`src/rtl/instr_fetch_unit_pkg.sv`:
```
// Shared fetch-stage definitions: FSM encoding, address-mux select values and
// default bus widths used by the RAM, datapath and controller.
package instr_fetch_unit_pkg;

  localparam int DEF_ADDR_W  = 8;
  localparam int DEF_INSTR_W = 16;

  typedef enum logic [1:0] {
    ST_IDLE = 2'd0,
    ST_ADDR = 2'd1,
    ST_WAIT = 2'd2,
    ST_LOAD = 2'd3
  } fetch_state_e;

  localparam logic MSEL_PC   = 1'b0;
  localparam logic MSEL_DATA = 1'b1;

endpackage

```
`src/rtl/instr_fetch_unit_pc_register.sv`:
```
// Program counter register: async reset, load priority branch > increment > hold.
module pc_register #(
  parameter int          ADDR_W    = 8,
  parameter logic [ADDR_W-1:0] RESET_VAL = '0
) (
  input  logic              clk,
  input  logic              rst,
  input  logic              load_en,
  input  logic [ADDR_W-1:0] load_val,
  input  logic              inc_en,
  output logic [ADDR_W-1:0] pc
);

  logic [ADDR_W-1:0] pc_q;
  logic [ADDR_W-1:0] pc_d;

  always_comb begin
    pc_d = pc_q;
    if (load_en) begin
      pc_d = load_val;
    end else if (inc_en) begin
      // Natural modulo-2^ADDR_W wrap from the top address back to zero.
      pc_d = pc_q + ADDR_W'(1);
    end
  end

  always_ff @(posedge clk or posedge rst) begin
    if (rst) begin
      pc_q <= RESET_VAL;
    end else begin
      pc_q <= pc_d;
    end
  end

  assign pc = pc_q;

endmodule

```
`src/rtl/instr_fetch_unit.sv`:
```
// Fetch stage: owns the PC, muxes the RAM address and loads the instruction register.
// Optional FETCH_COUNT_EN adds a saturating count of completed fetches.
module instr_fetch_unit
  import instr_fetch_unit_pkg::*;
#(
  parameter int ADDR_W   = DEF_ADDR_W,
  parameter int INSTR_W  = DEF_INSTR_W,
  parameter int RESET_PC = 0,
  parameter int MEM_LAT  = 1
) (
  input  logic               clk,
  input  logic               reset,
  input  logic               fetch_req,
  input  logic               branch_en,
  input  logic [ADDR_W-1:0]  branch_target,
  input  logic               data_req,
  input  logic [ADDR_W-1:0]  data_addr,
  input  logic [INSTR_W-1:0] mdata,
  output logic [ADDR_W-1:0]  mem_addr,
  output logic               msel,
  output logic [INSTR_W-1:0] instruction,
  output logic               instr_valid,
  output logic               busy,
  output logic [ADDR_W-1:0]  pc,
  output logic [1:0]         dbg_state
`ifdef FETCH_COUNT_EN
  ,
  output logic [15:0]        fetch_count
`endif
);

  localparam int CNT_W = (MEM_LAT > 1) ? $clog2(MEM_LAT) : 1;

  // Handshake: fetch_req is taken only in IDLE; the fetch ends with a one-cycle
  // instr_valid pulse, and busy stays high from the accepting edge until then.

  fetch_state_e       state_q, state_d;
  logic [CNT_W-1:0]   cnt_q, cnt_d;
  logic [INSTR_W-1:0] instr_q, instr_d;
  logic               valid_q, valid_d;
  logic               pc_load, pc_inc;

  pc_register #(
    .ADDR_W    (ADDR_W),
    .RESET_VAL (ADDR_W'(RESET_PC))
  ) u_pc (
    .clk      (clk),
    .rst      (reset),
    .load_en  (pc_load),
    .load_val (branch_target),
    .inc_en   (pc_inc),
    .pc       (pc)
  );

  always_comb begin
    state_d = state_q;
    cnt_d   = cnt_q;
    instr_d = instr_q;
    pc_load = 1'b0;
    pc_inc  = 1'b0;
    case (state_q)
      ST_IDLE: begin
        pc_load = branch_en;
        if (fetch_req) state_d = ST_ADDR;
      end
      ST_ADDR: begin
        cnt_d = CNT_W'(MEM_LAT - 1);
        if (!data_req) state_d = ST_WAIT;
      end
      ST_WAIT: begin
        // A data access steals the RAM port, so the in-flight read is discarded.
        if (data_req) begin
          state_d = ST_ADDR;
        end else if (cnt_q != '0) begin
          cnt_d = cnt_q - CNT_W'(1);
        end else begin
          instr_d = mdata;
          state_d = ST_LOAD;
        end
      end
      ST_LOAD: begin
        pc_inc  = 1'b1;
        state_d = ST_IDLE;
      end
      default: state_d = ST_IDLE;
    endcase
    valid_d = (state_d == ST_LOAD);
  end

  always_ff @(posedge clk or posedge reset) begin
    if (reset) begin
      state_q <= ST_IDLE;
      cnt_q   <= '0;
      instr_q <= '0;
      valid_q <= 1'b0;
    end else begin
      state_q <= state_d;
      cnt_q   <= cnt_d;
      instr_q <= instr_d;
      valid_q <= valid_d;
    end
  end

`ifdef FETCH_COUNT_EN
  logic [15:0] fcnt_q, fcnt_d;

  always_comb begin
    fcnt_d = fcnt_q;
    if (state_q == ST_LOAD && fcnt_q != 16'hFFFF) fcnt_d = fcnt_q + 16'd1;
  end

  always_ff @(posedge clk or posedge reset) begin
    if (reset) begin
      fcnt_q <= '0;
    end else begin
      fcnt_q <= fcnt_d;
    end
  end

  assign fetch_count = fcnt_q;
`endif

  assign mem_addr    = data_req ? data_addr : pc;
  assign msel        = data_req ? MSEL_DATA : MSEL_PC;
  assign instruction = instr_q;
  assign instr_valid = valid_q;
  assign busy        = (state_q != ST_IDLE);
  assign dbg_state   = state_q;

endmodule

```
`config.mk`:
```
export PLATFORM = ihp-sg13g2
export DESIGN_NAME = instr_fetch_unit
export DESIGN_NICKNAME = d
export VERILOG_FILES = /design/src/rtl/instr_fetch_unit_pkg.sv /design/src/rtl/instr_fetch_unit_pc_register.sv /design/src/rtl/instr_fetch_unit.sv
export SDC_FILE = /design/constraint.sdc
export NUM_CORES = 1
export LEC_CHECK = 0
export BUFFER_PORTS_ARGS = -buffer_cell sg13g2_buf_4
export CORE_MARGIN = 17
export CORE_UTILIZATION = 47
export DETAILED_ROUTE_END_ITERATION = 10
export GPL_TIMING_DRIVEN = 0
export PLACE_DENSITY = 0.86
export SYNTH_ARGS = -nofsm -noshare
export SYNTH_HDL_FRONTEND = slang
export SYNTH_SLANG_ARGS = --single-unit
```
`constraint.sdc`:
```
create_clock -name clk -period 1.1 [get_ports clk]
set_input_delay 0 -clock clk [delete_from_list [all_inputs] [get_ports clk]]
set_output_delay 0 -clock clk [all_outputs]
set_load 0.02 [all_outputs]
```
After elaboration in Yosys (flattened, before gate mapping). Cells that the tools add are included.

Flip-flop bits (word level): 28. Bits of input ports: 37. Logic and storage cells: 34.

Mux-type cells: 14. Bitwise operators: 2. Eq/ne operators: 5. Add/subtract/negate cells: 2. Reductions and logical operators: 6.

Operators by type and width (count): 8-bit 2-to-1 mux (3); 8-bit by 1-bit adder with 8-bit output, second input constant (1); 2-bit 2-to-1 mux (4); 2-bit one-hot mux with 4 select lines (1); 2-bit equality test, second input constant (3); 2-bit nonzero test (3); 1-bit 2-to-1 mux (5); 3-bit AND reduction (1); 2-bit by 1-bit equality test with 1-bit output, second input constant (1); 2-bit zero test (1); 2-bit inequality test, second input constant (1); 1-bit inverter (2); 1-bit one-hot mux with 2 select lines (1); 2-bit AND reduction (1); 1-bit subtractor, second input constant (1).

Logic depth before layout (Yosys ltp). Gate-level depths: netlist of the first run.

Word-level depth: 4. Depth in mapped cells: 6. Mapped depth without buffers: 4.

Cells and area by module. Synthesis of the first run repeated with hierarchy kept, for this count alone.

Cells, all modules: 110. Area, all modules: 2353.3 µm².

Modules (own cells, without submodules): instr_fetch_unit (area each 1527.7 µm², instances 1, sequential area each 930.8 µm², cells an instance 58); pc_register (area each 825.6 µm², instances 1, sequential area each 391.9 µm², cells an instance 52).

Least setup slack after synthesis of the first run. OpenSTA, ideal clock, no wires.

Kind: register -> register. Start point: register state_q[1], in the netlist dbg_state[1]. End point: register instr_q[0], in the netlist instruction[0]. Buffers on the path: 2. Path slack: -0.004 ns. Cell stages (with the launch flop): 6. Arrival: 0.982 ns. Setup time: 0.122 ns. Path through: dfrbpq_1 buf_16 inv_8 nor3_2 buf_8 mux2_1.

Cells in the longest elaborated chain, start to end: 2.

RTL lines: from (decl) (RTL line instr_fetch_unit.sv:37) `fetch_state_e state_q, state_d;`; from (signal assigned) (RTL line instr_fetch_unit.sv:97) `state_q <= state_d;`; 2-bit equality test (RTL line instr_fetch_unit.sv:61) `case (state_q)`; 3-bit AND reduction (no source line); to (signal assigned) (RTL line instr_fetch_unit.sv:99) `instr_q <= instr_d;`; to (decl) (RTL line instr_fetch_unit.sv:39) `logic [INSTR_W-1:0] instr_q, instr_d;`.

No other way between the ends. A chain may end at the register's enable or synchronous reset.

Worst setup path in the final report of the first run.
Start point: register state_q[1], in the netlist dbg_state[1]. End point: register u_pc.pc_q[2], in the netlist u_pc.pc[2].

Cells in the longest elaborated chain, start to end: 3.

RTL lines: 2-bit equality test / 2-bit zero test (equally long branches) (RTL line instr_fetch_unit.sv:61); 1-bit 2-to-1 mux (RTL line instr_fetch_unit.sv:61); 2-bit nonzero test (no source line) / 8-bit 2-to-1 mux (equally long branches); to (signal assigned) (RTL line instr_fetch_unit_pc_register.sv:31) `pc_q <= pc_d;`; to (decl) (RTL line instr_fetch_unit_pc_register.sv:14) `logic [ADDR_W-1:0] pc_q;`.

Several ways; a longest one is shown, not always the timed one.

==> results of run 1 <==
-- what timing repair did --
item	4_1_cts	5_1_grt
setup endpoints to repair	24	24
hold endpoints to repair	8	3
pin swaps	2	2
cloned	0	0
gates resized for setup	11	5
setup buffers	3	5
hold buffers	9	3
-- cells in the mapped netlist --
library cell / number
dfrbpq_1: 27
mux2_1: 19
nor2_1: 9
mux2_2: 7
a21oi_1: 6
nand2_1: 6
inv_1: 5
o21ai_1: 5
xnor2_1: 4
buf_1: 3
a22oi_1: 2
buf_8: 2
nand3_1: 2
xor2_1: 2
a221oi_1: 1
and2_1: 1
and4_1: 1
buf_16: 1
inv_8: 1
nand4_1: 1
nor2b_1: 1
nor3_1: 1
nor3_2: 1
or3_1: 1
-- critical path: cells and delay by family (launching register included) --
family,cells,cell delay (ns)
AOI/OAI and AO/OA,2,0.15
buffers and inverters,4,0.41
DFF,1,0.21
and+or+nand+nor,2,0.20
-- cell type report --
cell class                 instances  area share, %
buffer                             6          2.918
clock inverter                     1         0.1390
timing repair buffer             102          36.13
sequential                        27          33.86
inverter                           6          1.158
clock buffer                       5          1.853
multi-input combinational         70          23.95
-- power by group through the flow --
stage,logic (uW),clock network [uW],registers [uW]
5_1_grt,2320,414,2300
2_1_floorplan,814,0,2440
3_5_place_dp,1980,0,2240
3_3_place_gp,1920,0,2220
4_1_cts,2080,381,2240
6_report,2190,377,2250
-- per-stage QoR --
stage                     setup slack [ns]  setup TNS, ns  instances  util [%]  hold WS (ns)
after floorplan                    0.01707              0        109         -       0.09140
after global placement           -0.009709       -0.07268        182     71.55        0.1799
after detailed placement           -0.5225         -7.146        191     72.90        0.1778
after CTS                         0.002143              0        209     78.72     0.0001395
after global routing              -0.06939        -0.2456        217     81.04     0.0006874
final                              0.01709              0        217     81.04      0.007682
-- routing by layer --
metal	GRT usage [%]	share of wire, %	vias to the layer above
Metal5	0	0	-
Metal1	-	-	615
Metal3	9.578	35	33
Metal2	21.47	62	576
Metal4	0.1764	3.2	0
-- path summary, 6_finish.rpt --
| kind | startpoint | end |
|---|---|---|
| min in group asynchronous | reset | instruction[3] |
| hold / removal | mdata[13] | instruction[13] |
| setup reg to reg | dbg_state[1] | u_pc.pc[2] |
| setup / recovery | dbg_state[1] | u_pc.pc[2] |
| max in group asynchronous | reset | instruction[1] |
| hold reg to reg | instruction[0] | instruction[0] |
-- cell usage in the layout (no fill, tap or decap), types with 4 or more instances in the layout --
cell type	instances
buf_4	80
dfrbpq_1	25
mux2_1	19
buf_1	14
dlygate4sd3_1	12
nor2_1	8
mux2_2	7
inv_1	6
a21oi_1	6
o21ai_1	5
xnor2_1	4
-- state kept, by name, indices dropped and copies added, names as in the netlist --
| register | flops |
|---|---|
| u_pc.pc | 8 |
| instruction | 16 |
| dbg_state | 2 |
| instr_valid | 1 |
-- cell families (layout without fill, tap and decap cells) --
| kind of cell | count (synthesis) | in the layout | share of synthesized area [%] |
|---|---|---|---|
| buf+inv | 12 | 120 | 6.657 |
| xor+xnor | 6 | 6 | 3.631 |
| simple gates | 24 | 24 | 8.699 |
| compound gates | 14 | 14 | 5.670 |
| mux | 26 | 26 | 20.20 |
| flops | 27 | 27 | 55.15 |
==> results.sh, run 1 <==
export IMPL_grt_pass1_wl_mm=8.863
export IMPL_core_sq_mm=0.004834
export IMPL_layout_min_cycle_time_ns=1.083
export IMPL_htree_levels=2
export IMPL_hold_path_class="input pin to register"
export IMPL_clk_pin_slew_ns=0.05
export IMPL_yosys_area_top_type="dfrbpq_1"
export IMPL_finalPower_uw=4821
export IMPL_place_area_sq_mm=0.003524
export IMPL_antenna_found_initial=0
export IMPL_worst_hold_path_num_cells=2
export IMPL_seq_power_share_pct=46.7
export IMPL_drt_iter0_markers=102
export IMPL_cts_sinks=27
export IMPL_dp_hpwl_mm=4.733
export IMPL_synth_distinct_cells=24
export IMPL_grt_pass1_vias=1224
export IMPL_rrSetupSlack_ns=0.02
export IMPL_fillers=158
export IMPL_wl_per_cell_um=30.32
export IMPL_syn_inst=109
export IMPL_multi_input_area_sq_um=938.0
export IMPL_route_metal3_wl_mm=2.303
export IMPL_clk_latency_ns=0.19
export IMPL_ys_ff_latch=27
export IMPL_ant_nets=0
export IMPL_p_per_area_mw_per_mm2=1231
export IMPL_crit_chain="buf_16 -> buf_8 -> nor2_2 -> nand2_2 -> buf_1 -> buf_2 -> o21ai_1 -> a21oi_1"
export IMPL_area_delta_synth_final_pct=63.31
export IMPL_slowest_delay_ns=0.21
export IMPL_via_count=1224
export IMPL_final_max_slew_violation_count=0
export IMPL_gp_congestion=0.5105
export IMPL_synth_area_leaders="dfrbpq_1, mux2_1, mux2_2"
export IMPL_start_util_pct=49.62
export IMPL_drv_cap=0
export IMPL_antenna_cells=0
export IMPL_tritoncts_num_buffers=5
export IMPL_die_y_um=105.4
export IMPL_criticalPathCategory="register to register"
export IMPL_fin_crit_sh_pct=98.45
export IMPL_cts_root_buf="buf_4"
export IMPL_port_buffers=73
export IMPL_syn_avg_cell_area_sq_um=22.01
export IMPL_metal4_length_um=212
export IMPL_die_area_sq_mm=0.01112
export IMPL_fanout_violations=0
export IMPL_routed_via_density=5.641
export IMPL_fin_skew_ns=0.004864
export IMPL_switchingPower_uw=1423
export IMPL_worst_setup_path_start_kind="register"
export IMPL_peakVddDrop_mv=9.225
export IMPL_syn_area_sq_mm=0.002399
export IMPL_max_freq_ghz=0.9234
export IMPL_synth_seq_area_share_pct=55.15
export IMPL_grt_use_total_pct=7.420
export IMPL_cts_tree="done"
export IMPL_drive_above_1_share_pct=47.47
export IMPL_tightest_slew_ns=0.2358
export IMPL_synth_nets=146
export IMPL_wirelength_mm=6.579
export IMPL_finalInstanceArea_sq_mm=0.003917
export IMPL_cp_max_fo=8
export IMPL_grt_max_degree=9
export IMPL_crit_path_end_kind="register"
export IMPL_power_frac_clock_pct=7.8
export IMPL_ioPinCount=74
export IMPL_wl_metal2_mm=4.063
export IMPL_synth_top_cell_area_share_pct=55.15
export IMPL_cp_required_ns=1.17
export IMPL_ys_warn_count=1
export IMPL_rows=18
export IMPL_r2r_cells=8
export IMPL_comb_power_share_pct=45.5
export IMPL_drc=0
export IMPL_slew_headroom_pct=90.60
export IMPL_grt_remaining_overflow=0
export IMPL_status="completed"
export IMPL_clockBufferDepth=2
export IMPL_num_tap_cells=0
export IMPL_drtPass1Iterations=4
export IMPL_p_int_uw=3398
export IMPL_die_x_um=105.4
export IMPL_finalHoldViolCount=0
export IMPL_final_nets=255
export IMPL_p_leak_uw=0.1039
export IMPL_p_sw_share_pct=29.51
export IMPL_register_area_sq_mm=0.001326
export IMPL_cp_slowest_cell="dfrbpq_2"
export IMPL_setup_viol=0
export IMPL_cp_arrival_ns=1.16
Note: power is estimated with default switching activity, not from simulation.
==> run 2, diff against run 1 <==
HOLD_SLACK_MARGIN = 0.06   (was default)
==> results.sh, run 2 (synthesis gave the netlist of run 1 again) <==
export IMPL_status="complete, but fails checks"
export IMPL_violations="negative setup slack"
export IMPL_ant_nets=0
export IMPL_mostFrequentLayoutCells="buf_4, dlygate4sd3_1, dfrbpq_1"
export IMPL_metal4_length_um=116
export IMPL_peakVddDrop_mv=6.617
export IMPL_core_sq_mm=0.004834
export IMPL_hold_start="data_req"
export IMPL_drv_cap=0
export IMPL_worstHoldEndpoint="dbg_state[1]"
export IMPL_fanout_violations=0
export IMPL_drc=0
export IMPL_die_area_sq_mm=0.01112
export IMPL_drive_above_1_share_pct=45.85
export IMPL_dp_hpwl_mm=4.733
export IMPL_cts_root_buf="buf_4"
export IMPL_route_metal3_wl_mm=2.421
export IMPL_start_util_pct=49.62
export IMPL_r2r_cells=7
export IMPL_fin_crit_sh_pct=101.3
export IMPL_layout_commonest_cell="buf_4"
export IMPL_drtPass1Iterations=4
export IMPL_fin_skew_ns=0.007752
export IMPL_clockBufferDepth=2
export IMPL_wl_per_cell_um=30.85
export IMPL_p_per_area_mw_per_mm2=1182
export IMPL_grt_use_total_pct=8.601
export IMPL_worst_setup_path_start_kind="register"
export IMPL_rrSetupSlack_ns=-0.01
export IMPL_tightest_slew_ns=0.2540
export IMPL_num_tap_cells=0
export IMPL_finalPower_uw=4892
export IMPL_clk_latency_ns=0.19
export IMPL_cts_tree="done"
export IMPL_crit_path_end_kind="register"
export IMPL_p_leak_uw=0.09702
export IMPL_cp_max_fo=8
export IMPL_setup_viol=2
export IMPL_criticalPathCategory="register to register"
export IMPL_gp_congestion=0.5105
export IMPL_reg2reg_from="dbg_state[0]"
export IMPL_drt_iter0_markers=78
export IMPL_die_y_um=105.4
export IMPL_finalHoldViolCount=0
export IMPL_cp_arrival_ns=1.19
export IMPL_die_x_um=105.4
export IMPL_ioPinCount=74
export IMPL_setup_slack_ns=-0.01430
export IMPL_rows=18
export IMPL_via_count=1274
export IMPL_largest_register_ffs=16
export IMPL_hold_path_class="input pin to register"
export IMPL_grt_pass1_vias=1327
export IMPL_antenna_found_initial=0
export IMPL_final_max_slew_violation_count=0
export IMPL_register_area_sq_mm=0.001326
export IMPL_antenna_cells=0
export IMPL_grt_pass1_wl_mm=10.14
export IMPL_wirelength_mm=7.064
export IMPL_area_delta_synth_final_pct=72.47
export IMPL_cp_required_ns=1.18
export IMPL_timing_hold_ws_ns=0.08516
export IMPL_multi_input_area_sq_um=947.1
export IMPL_grt_max_degree=9
export IMPL_clk_pin_slew_ns=0.05
export IMPL_max_freq_ghz=0.8974
export IMPL_routed_via_density=5.563
export IMPL_port_buffers=73
export IMPL_fillers=135
export IMPL_layout_min_cycle_time_ns=1.114
export IMPL_worst_hold_path_num_cells=3
export IMPL_slew_headroom_pct=89.87
export IMPL_tritoncts_num_buffers=5
export IMPL_r2r_end="u_pc.pc[6]"
export IMPL_cts_sinks=27
export IMPL_htree_levels=2
export IMPL_final_nets=267
export IMPL_wl_metal2_mm=4.526
export IMPL_grt_remaining_overflow=0
[run 2: cell count changes in the layout (fill, tap and decap cells not counted)]
cell / previous run / this run
buf_2: 3 / 2
buf_4: 80 / 81
a21oi_2: 0 / 1
buf_1: 14 / 13
nor2_1: 8 / 7
nor2_2: 1 / 2
dlygate4sd3_1: 12 / 25
a21oi_1: 6 / 5
[run 2: routing by layer]
metal	GRT usage, %	up-vias	share of wire (%)
Metal5	0	-	0
Metal4	0	0	1.6
Metal3	10.38	23	34
Metal2	26.06	609	64
Metal1	-	642	-
[run 2: how the worst max path moves through the flow]
stage / endpoint / start
5_1_grt: u_pc.pc[6] / dbg_state[0]
2_1_floorplan: instruction[0] / dbg_state[1]
4_1_cts: instruction[14] / dbg_state[1]
3_3_place_gp: instruction[3] / dbg_state[1]
6_report: u_pc.pc[6] / dbg_state[0]
3_5_place_dp: instruction[14] / dbg_state[1]
[run 2: through the flow]
stage                     setup TNS [ns]  std cells  utilization, %  setup slack, ns  area, sq um
after floorplan                        0        109               -          0.01707         2399
after global placement          -0.07268        182           71.55        -0.009709         3458
after detailed placement          -7.146        191           72.90          -0.5225         3524
after CTS                              0        225           84.12         0.002143         4066
after global routing             -0.2625        229           85.59          -0.1004         4137
final                           -0.01997        229           85.59         -0.01430         4137
[run 2: what timing repair did]
item | 4_1_cts | 5_1_grt
hold endpoints to repair | 23 | 0
resized for setup | 11 | 8
setup buffers | 3 | 4
gates cloned | 0 | 0
pin swaps | 2 | 3
hold buffers | 25 | 0
setup endpoints to repair | 24 | 24
[run 2: where the power goes]
group	internal, uW	switching (uW)
sequential	1980	268
clock	171	208
combinational	1280	984
[run 2: layout make-up]
class | count | share of cell area (%)
Buffer | 6 | 2.763
Clock buffer | 5 | 1.754
Sequential cell | 27 | 32.06
Clock inverter | 1 | 0.1316
Timing Repair Buffer | 114 | 39.30
Inverter | 6 | 1.096
Multi-Input combinational cell | 70 | 22.89
[run 2: critical path, stage by stage (launching register included)]
cell      delay, ns
dfrbpq_2       0.20
buf_8          0.08
buf_4          0.11
nand4_1        0.12
buf_2          0.13
nor3_2         0.14
xnor2_1        0.13
a21oi_1        0.09
==> run 3, diff against run 2 <==
BUFFER_PORTS_ARGS = default   (was -buffer_cell sg13g2_buf_4)
CORE_UTILIZATION = 55   (was 47)
DONT_BUFFER_PORTS = 1   (was default)
PLACE_DENSITY = 0.79   (was 0.86)
==> results.sh, run 3 (synthesis gave the netlist of run 1 again) <==
export IMPL_area_delta_synth_final_pct=31.16
export IMPL_clk_latency_ns=0.21
export IMPL_crit_path_end_kind="register"
export IMPL_grt_pass1_wl_mm=7.603
export IMPL_wirelength_mm=5.126
export IMPL_cts_tree="done"
export IMPL_cts_root_buf="buf_2"
export IMPL_seq_power_share_pct=62.5
export IMPL_drive_above_1_share_pct=17.72
export IMPL_fanout_violations=0
export IMPL_drc=0
export IMPL_start_util_pct=60.31
export IMPL_die_area_sq_mm=0.01001
export IMPL_comb_power_share_pct=30.5
export IMPL_ioPinCount=74
export IMPL_via_count=932
export IMPL_status="completed"
export IMPL_cts_sinks=27
export IMPL_die_y_um=100.0
export IMPL_power_frac_clock_pct=7.0
export IMPL_grt_pass1_vias=986
export IMPL_wl_per_cell_um=32.44
export IMPL_slew_headroom_pct=89.40
export IMPL_drv_cap=0
export IMPL_fin_skew_ns=0.01264
export IMPL_multi_input_area_sq_um=936.2
export IMPL_layout_min_cycle_time_ns=1.056
export IMPL_pre_cts_ws_ns=-0.5784
export IMPL_drt_iter0_markers=59
export IMPL_place_area_sq_mm=0.002471
export IMPL_fin_cells=158
export IMPL_routed_via_density=5.899
export IMPL_worst_setup_path_start_kind="register"
export IMPL_fin_crit_sh_pct=95.96
export IMPL_dp_hpwl_mm=3.874
export IMPL_hold_path_class="input pin to output port"
export IMPL_num_tap_cells=0
export IMPL_fillers=144
export IMPL_cp_slowest_cell="dfrbpq_2"
export IMPL_antenna_cells=0
export IMPL_finalHoldViolCount=0
export IMPL_cp_max_fo=8
export IMPL_r2r_cells=6
export IMPL_grt_use_total_pct=7.360
export IMPL_finalInstanceArea_sq_mm=0.003146
export IMPL_dp_cells=119
export IMPL_worst_hold_path_num_cells=1
export IMPL_port_buffers=0
export IMPL_p_per_area_mw_per_mm2=1293
export IMPL_p_int_uw=2835
export IMPL_setup_slack_ns=0.04442
export IMPL_setup_viol=0
export IMPL_grt_remaining_overflow=0
export IMPL_max_freq_ghz=0.9473
export IMPL_layout_commonest_cell="dlygate4sd3_1"
export IMPL_ant_nets=0
export IMPL_drtPass1Iterations=4
export IMPL_final_max_slew_violation_count=0
export IMPL_cp_required_ns=1.18
export IMPL_slowest_delay_ns=0.26
export IMPL_die_x_um=100.0
export IMPL_finalPower_uw=4069
export IMPL_gp_congestion=0.5284
export IMPL_tritoncts_num_buffers=5
export IMPL_criticalPathCategory="register to register"
export IMPL_rsz0062_at_grt="true"
export IMPL_switchingPower_uw=1234
export IMPL_mostFrequentLayoutCells="dlygate4sd3_1, dfrbpq_1, mux2_1"
export IMPL_antenna_found_initial=0
export IMPL_crit_chain="buf_8 -> buf_16 -> and4_1 -> nand3_1 -> xor2_1 -> a21oi_1"
export IMPL_peakVddDrop_mv=7.206
export IMPL_rows=16
export IMPL_p_sw_share_pct=30.32
export IMPL_htree_levels=2
export IMPL_largest_register_ffs=16
export IMPL_core_sq_mm=0.003977
export IMPL_cp_arrival_ns=1.14
export IMPL_setup_tns_ns=0
export IMPL_clk_pin_slew_ns=0.07
export IMPL_tightest_slew_ns=0.2658
export IMPL_final_nets=196
export IMPL_p_leak_uw=0.08388
export IMPL_register_area_sq_mm=0.001326
export IMPL_clockBufferDepth=2
export IMPL_grt_max_degree=9
-- run 3: cell count changes in the layout (fill, tap and decap cells not counted), sizes merged --
cell	before	now
buf	100	26
dlygate4sd3	25	28
-- run 3: what timing repair did --
item                                    CTS  global route
setup buffers                             3             3
endpoints found under the setup margin   25            23
hold buffers                             28             1
pin swaps                                 3             5
resized for setup                        13             8
hold endpoints to repair                 27             1
gates cloned                              0             0
-- run 3: per-stage QoR --
| stage | hold slack [ns] | util [%] |
|---|---|---|
| finish | 0.09944 | 79.11 |
| global route | 0.1052 | 79.11 |
| CTS | 0.1006 | 76.69 |
| detailed placement | 0.1017 | 62.14 |
| global placement | 0.1033 | 60.31 |
| floorplan | 0.09140 | - |
-- run 3: cell type report --
cell class                 instances  share of cell area (%)
buffer                             6                   3.633
clock buffer                       5                   1.442
clock inverter                     1                  0.1730
inverter                           6                   1.442
multi-input combinational         70                   29.76
sequential                        27                   42.16
timing repair buffer              43                   21.40
-- run 3: routing by layer --
layer | wire length [um] | track usage (%) | vias to the layer above
Metal1 | - | - | 496
Metal2 | 2990 | 19.91 | 419
Metal3 | 2060 | 10.67 | 15
Metal4 | 63 | 0 | 2
Metal5 | 11 | 0 | -
-- run 3: critical path, delay by kind of cell, from the launching register on --
kind / cells / cell delay, ns
XOR/XNOR: 1 / 0.12
AO/OA/AOI/OAI: 1 / 0.08
flip-flops: 1 / 0.26
buffers and inverters: 2 / 0.17
AND/OR/NAND/NOR: 2 / 0.30
-- run 3: power groups by stage --
stage / registers (uW) / clock network (uW) / logic [uW]
finish: 2540 / 285 / 1240
floorplan: 2440 / 0 / 814
detailed placement: 2570 / 0 / 962
global route: 2600 / 333 / 1340
CTS: 2550 / 296 / 1110
global placement: 2560 / 0 / 894
-- run 3: path summary, 6_finish.rpt --
| kind | start | end | slack, ns |
|---|---|---|---|
| hold / removal | data_req | msel | 0.1 |
| max in group asynchronous | reset | instruction[15] | 0.78 |
| min in group asynchronous | reset | instruction[2] | 0.19 |
| setup / recovery | dbg_state[0] | u_pc.pc[4] | 0.04 |
| setup reg to reg | dbg_state[0] | u_pc.pc[4] | 0.04 |
| hold reg to reg | instruction[1] | instruction[1] | 0.39 |
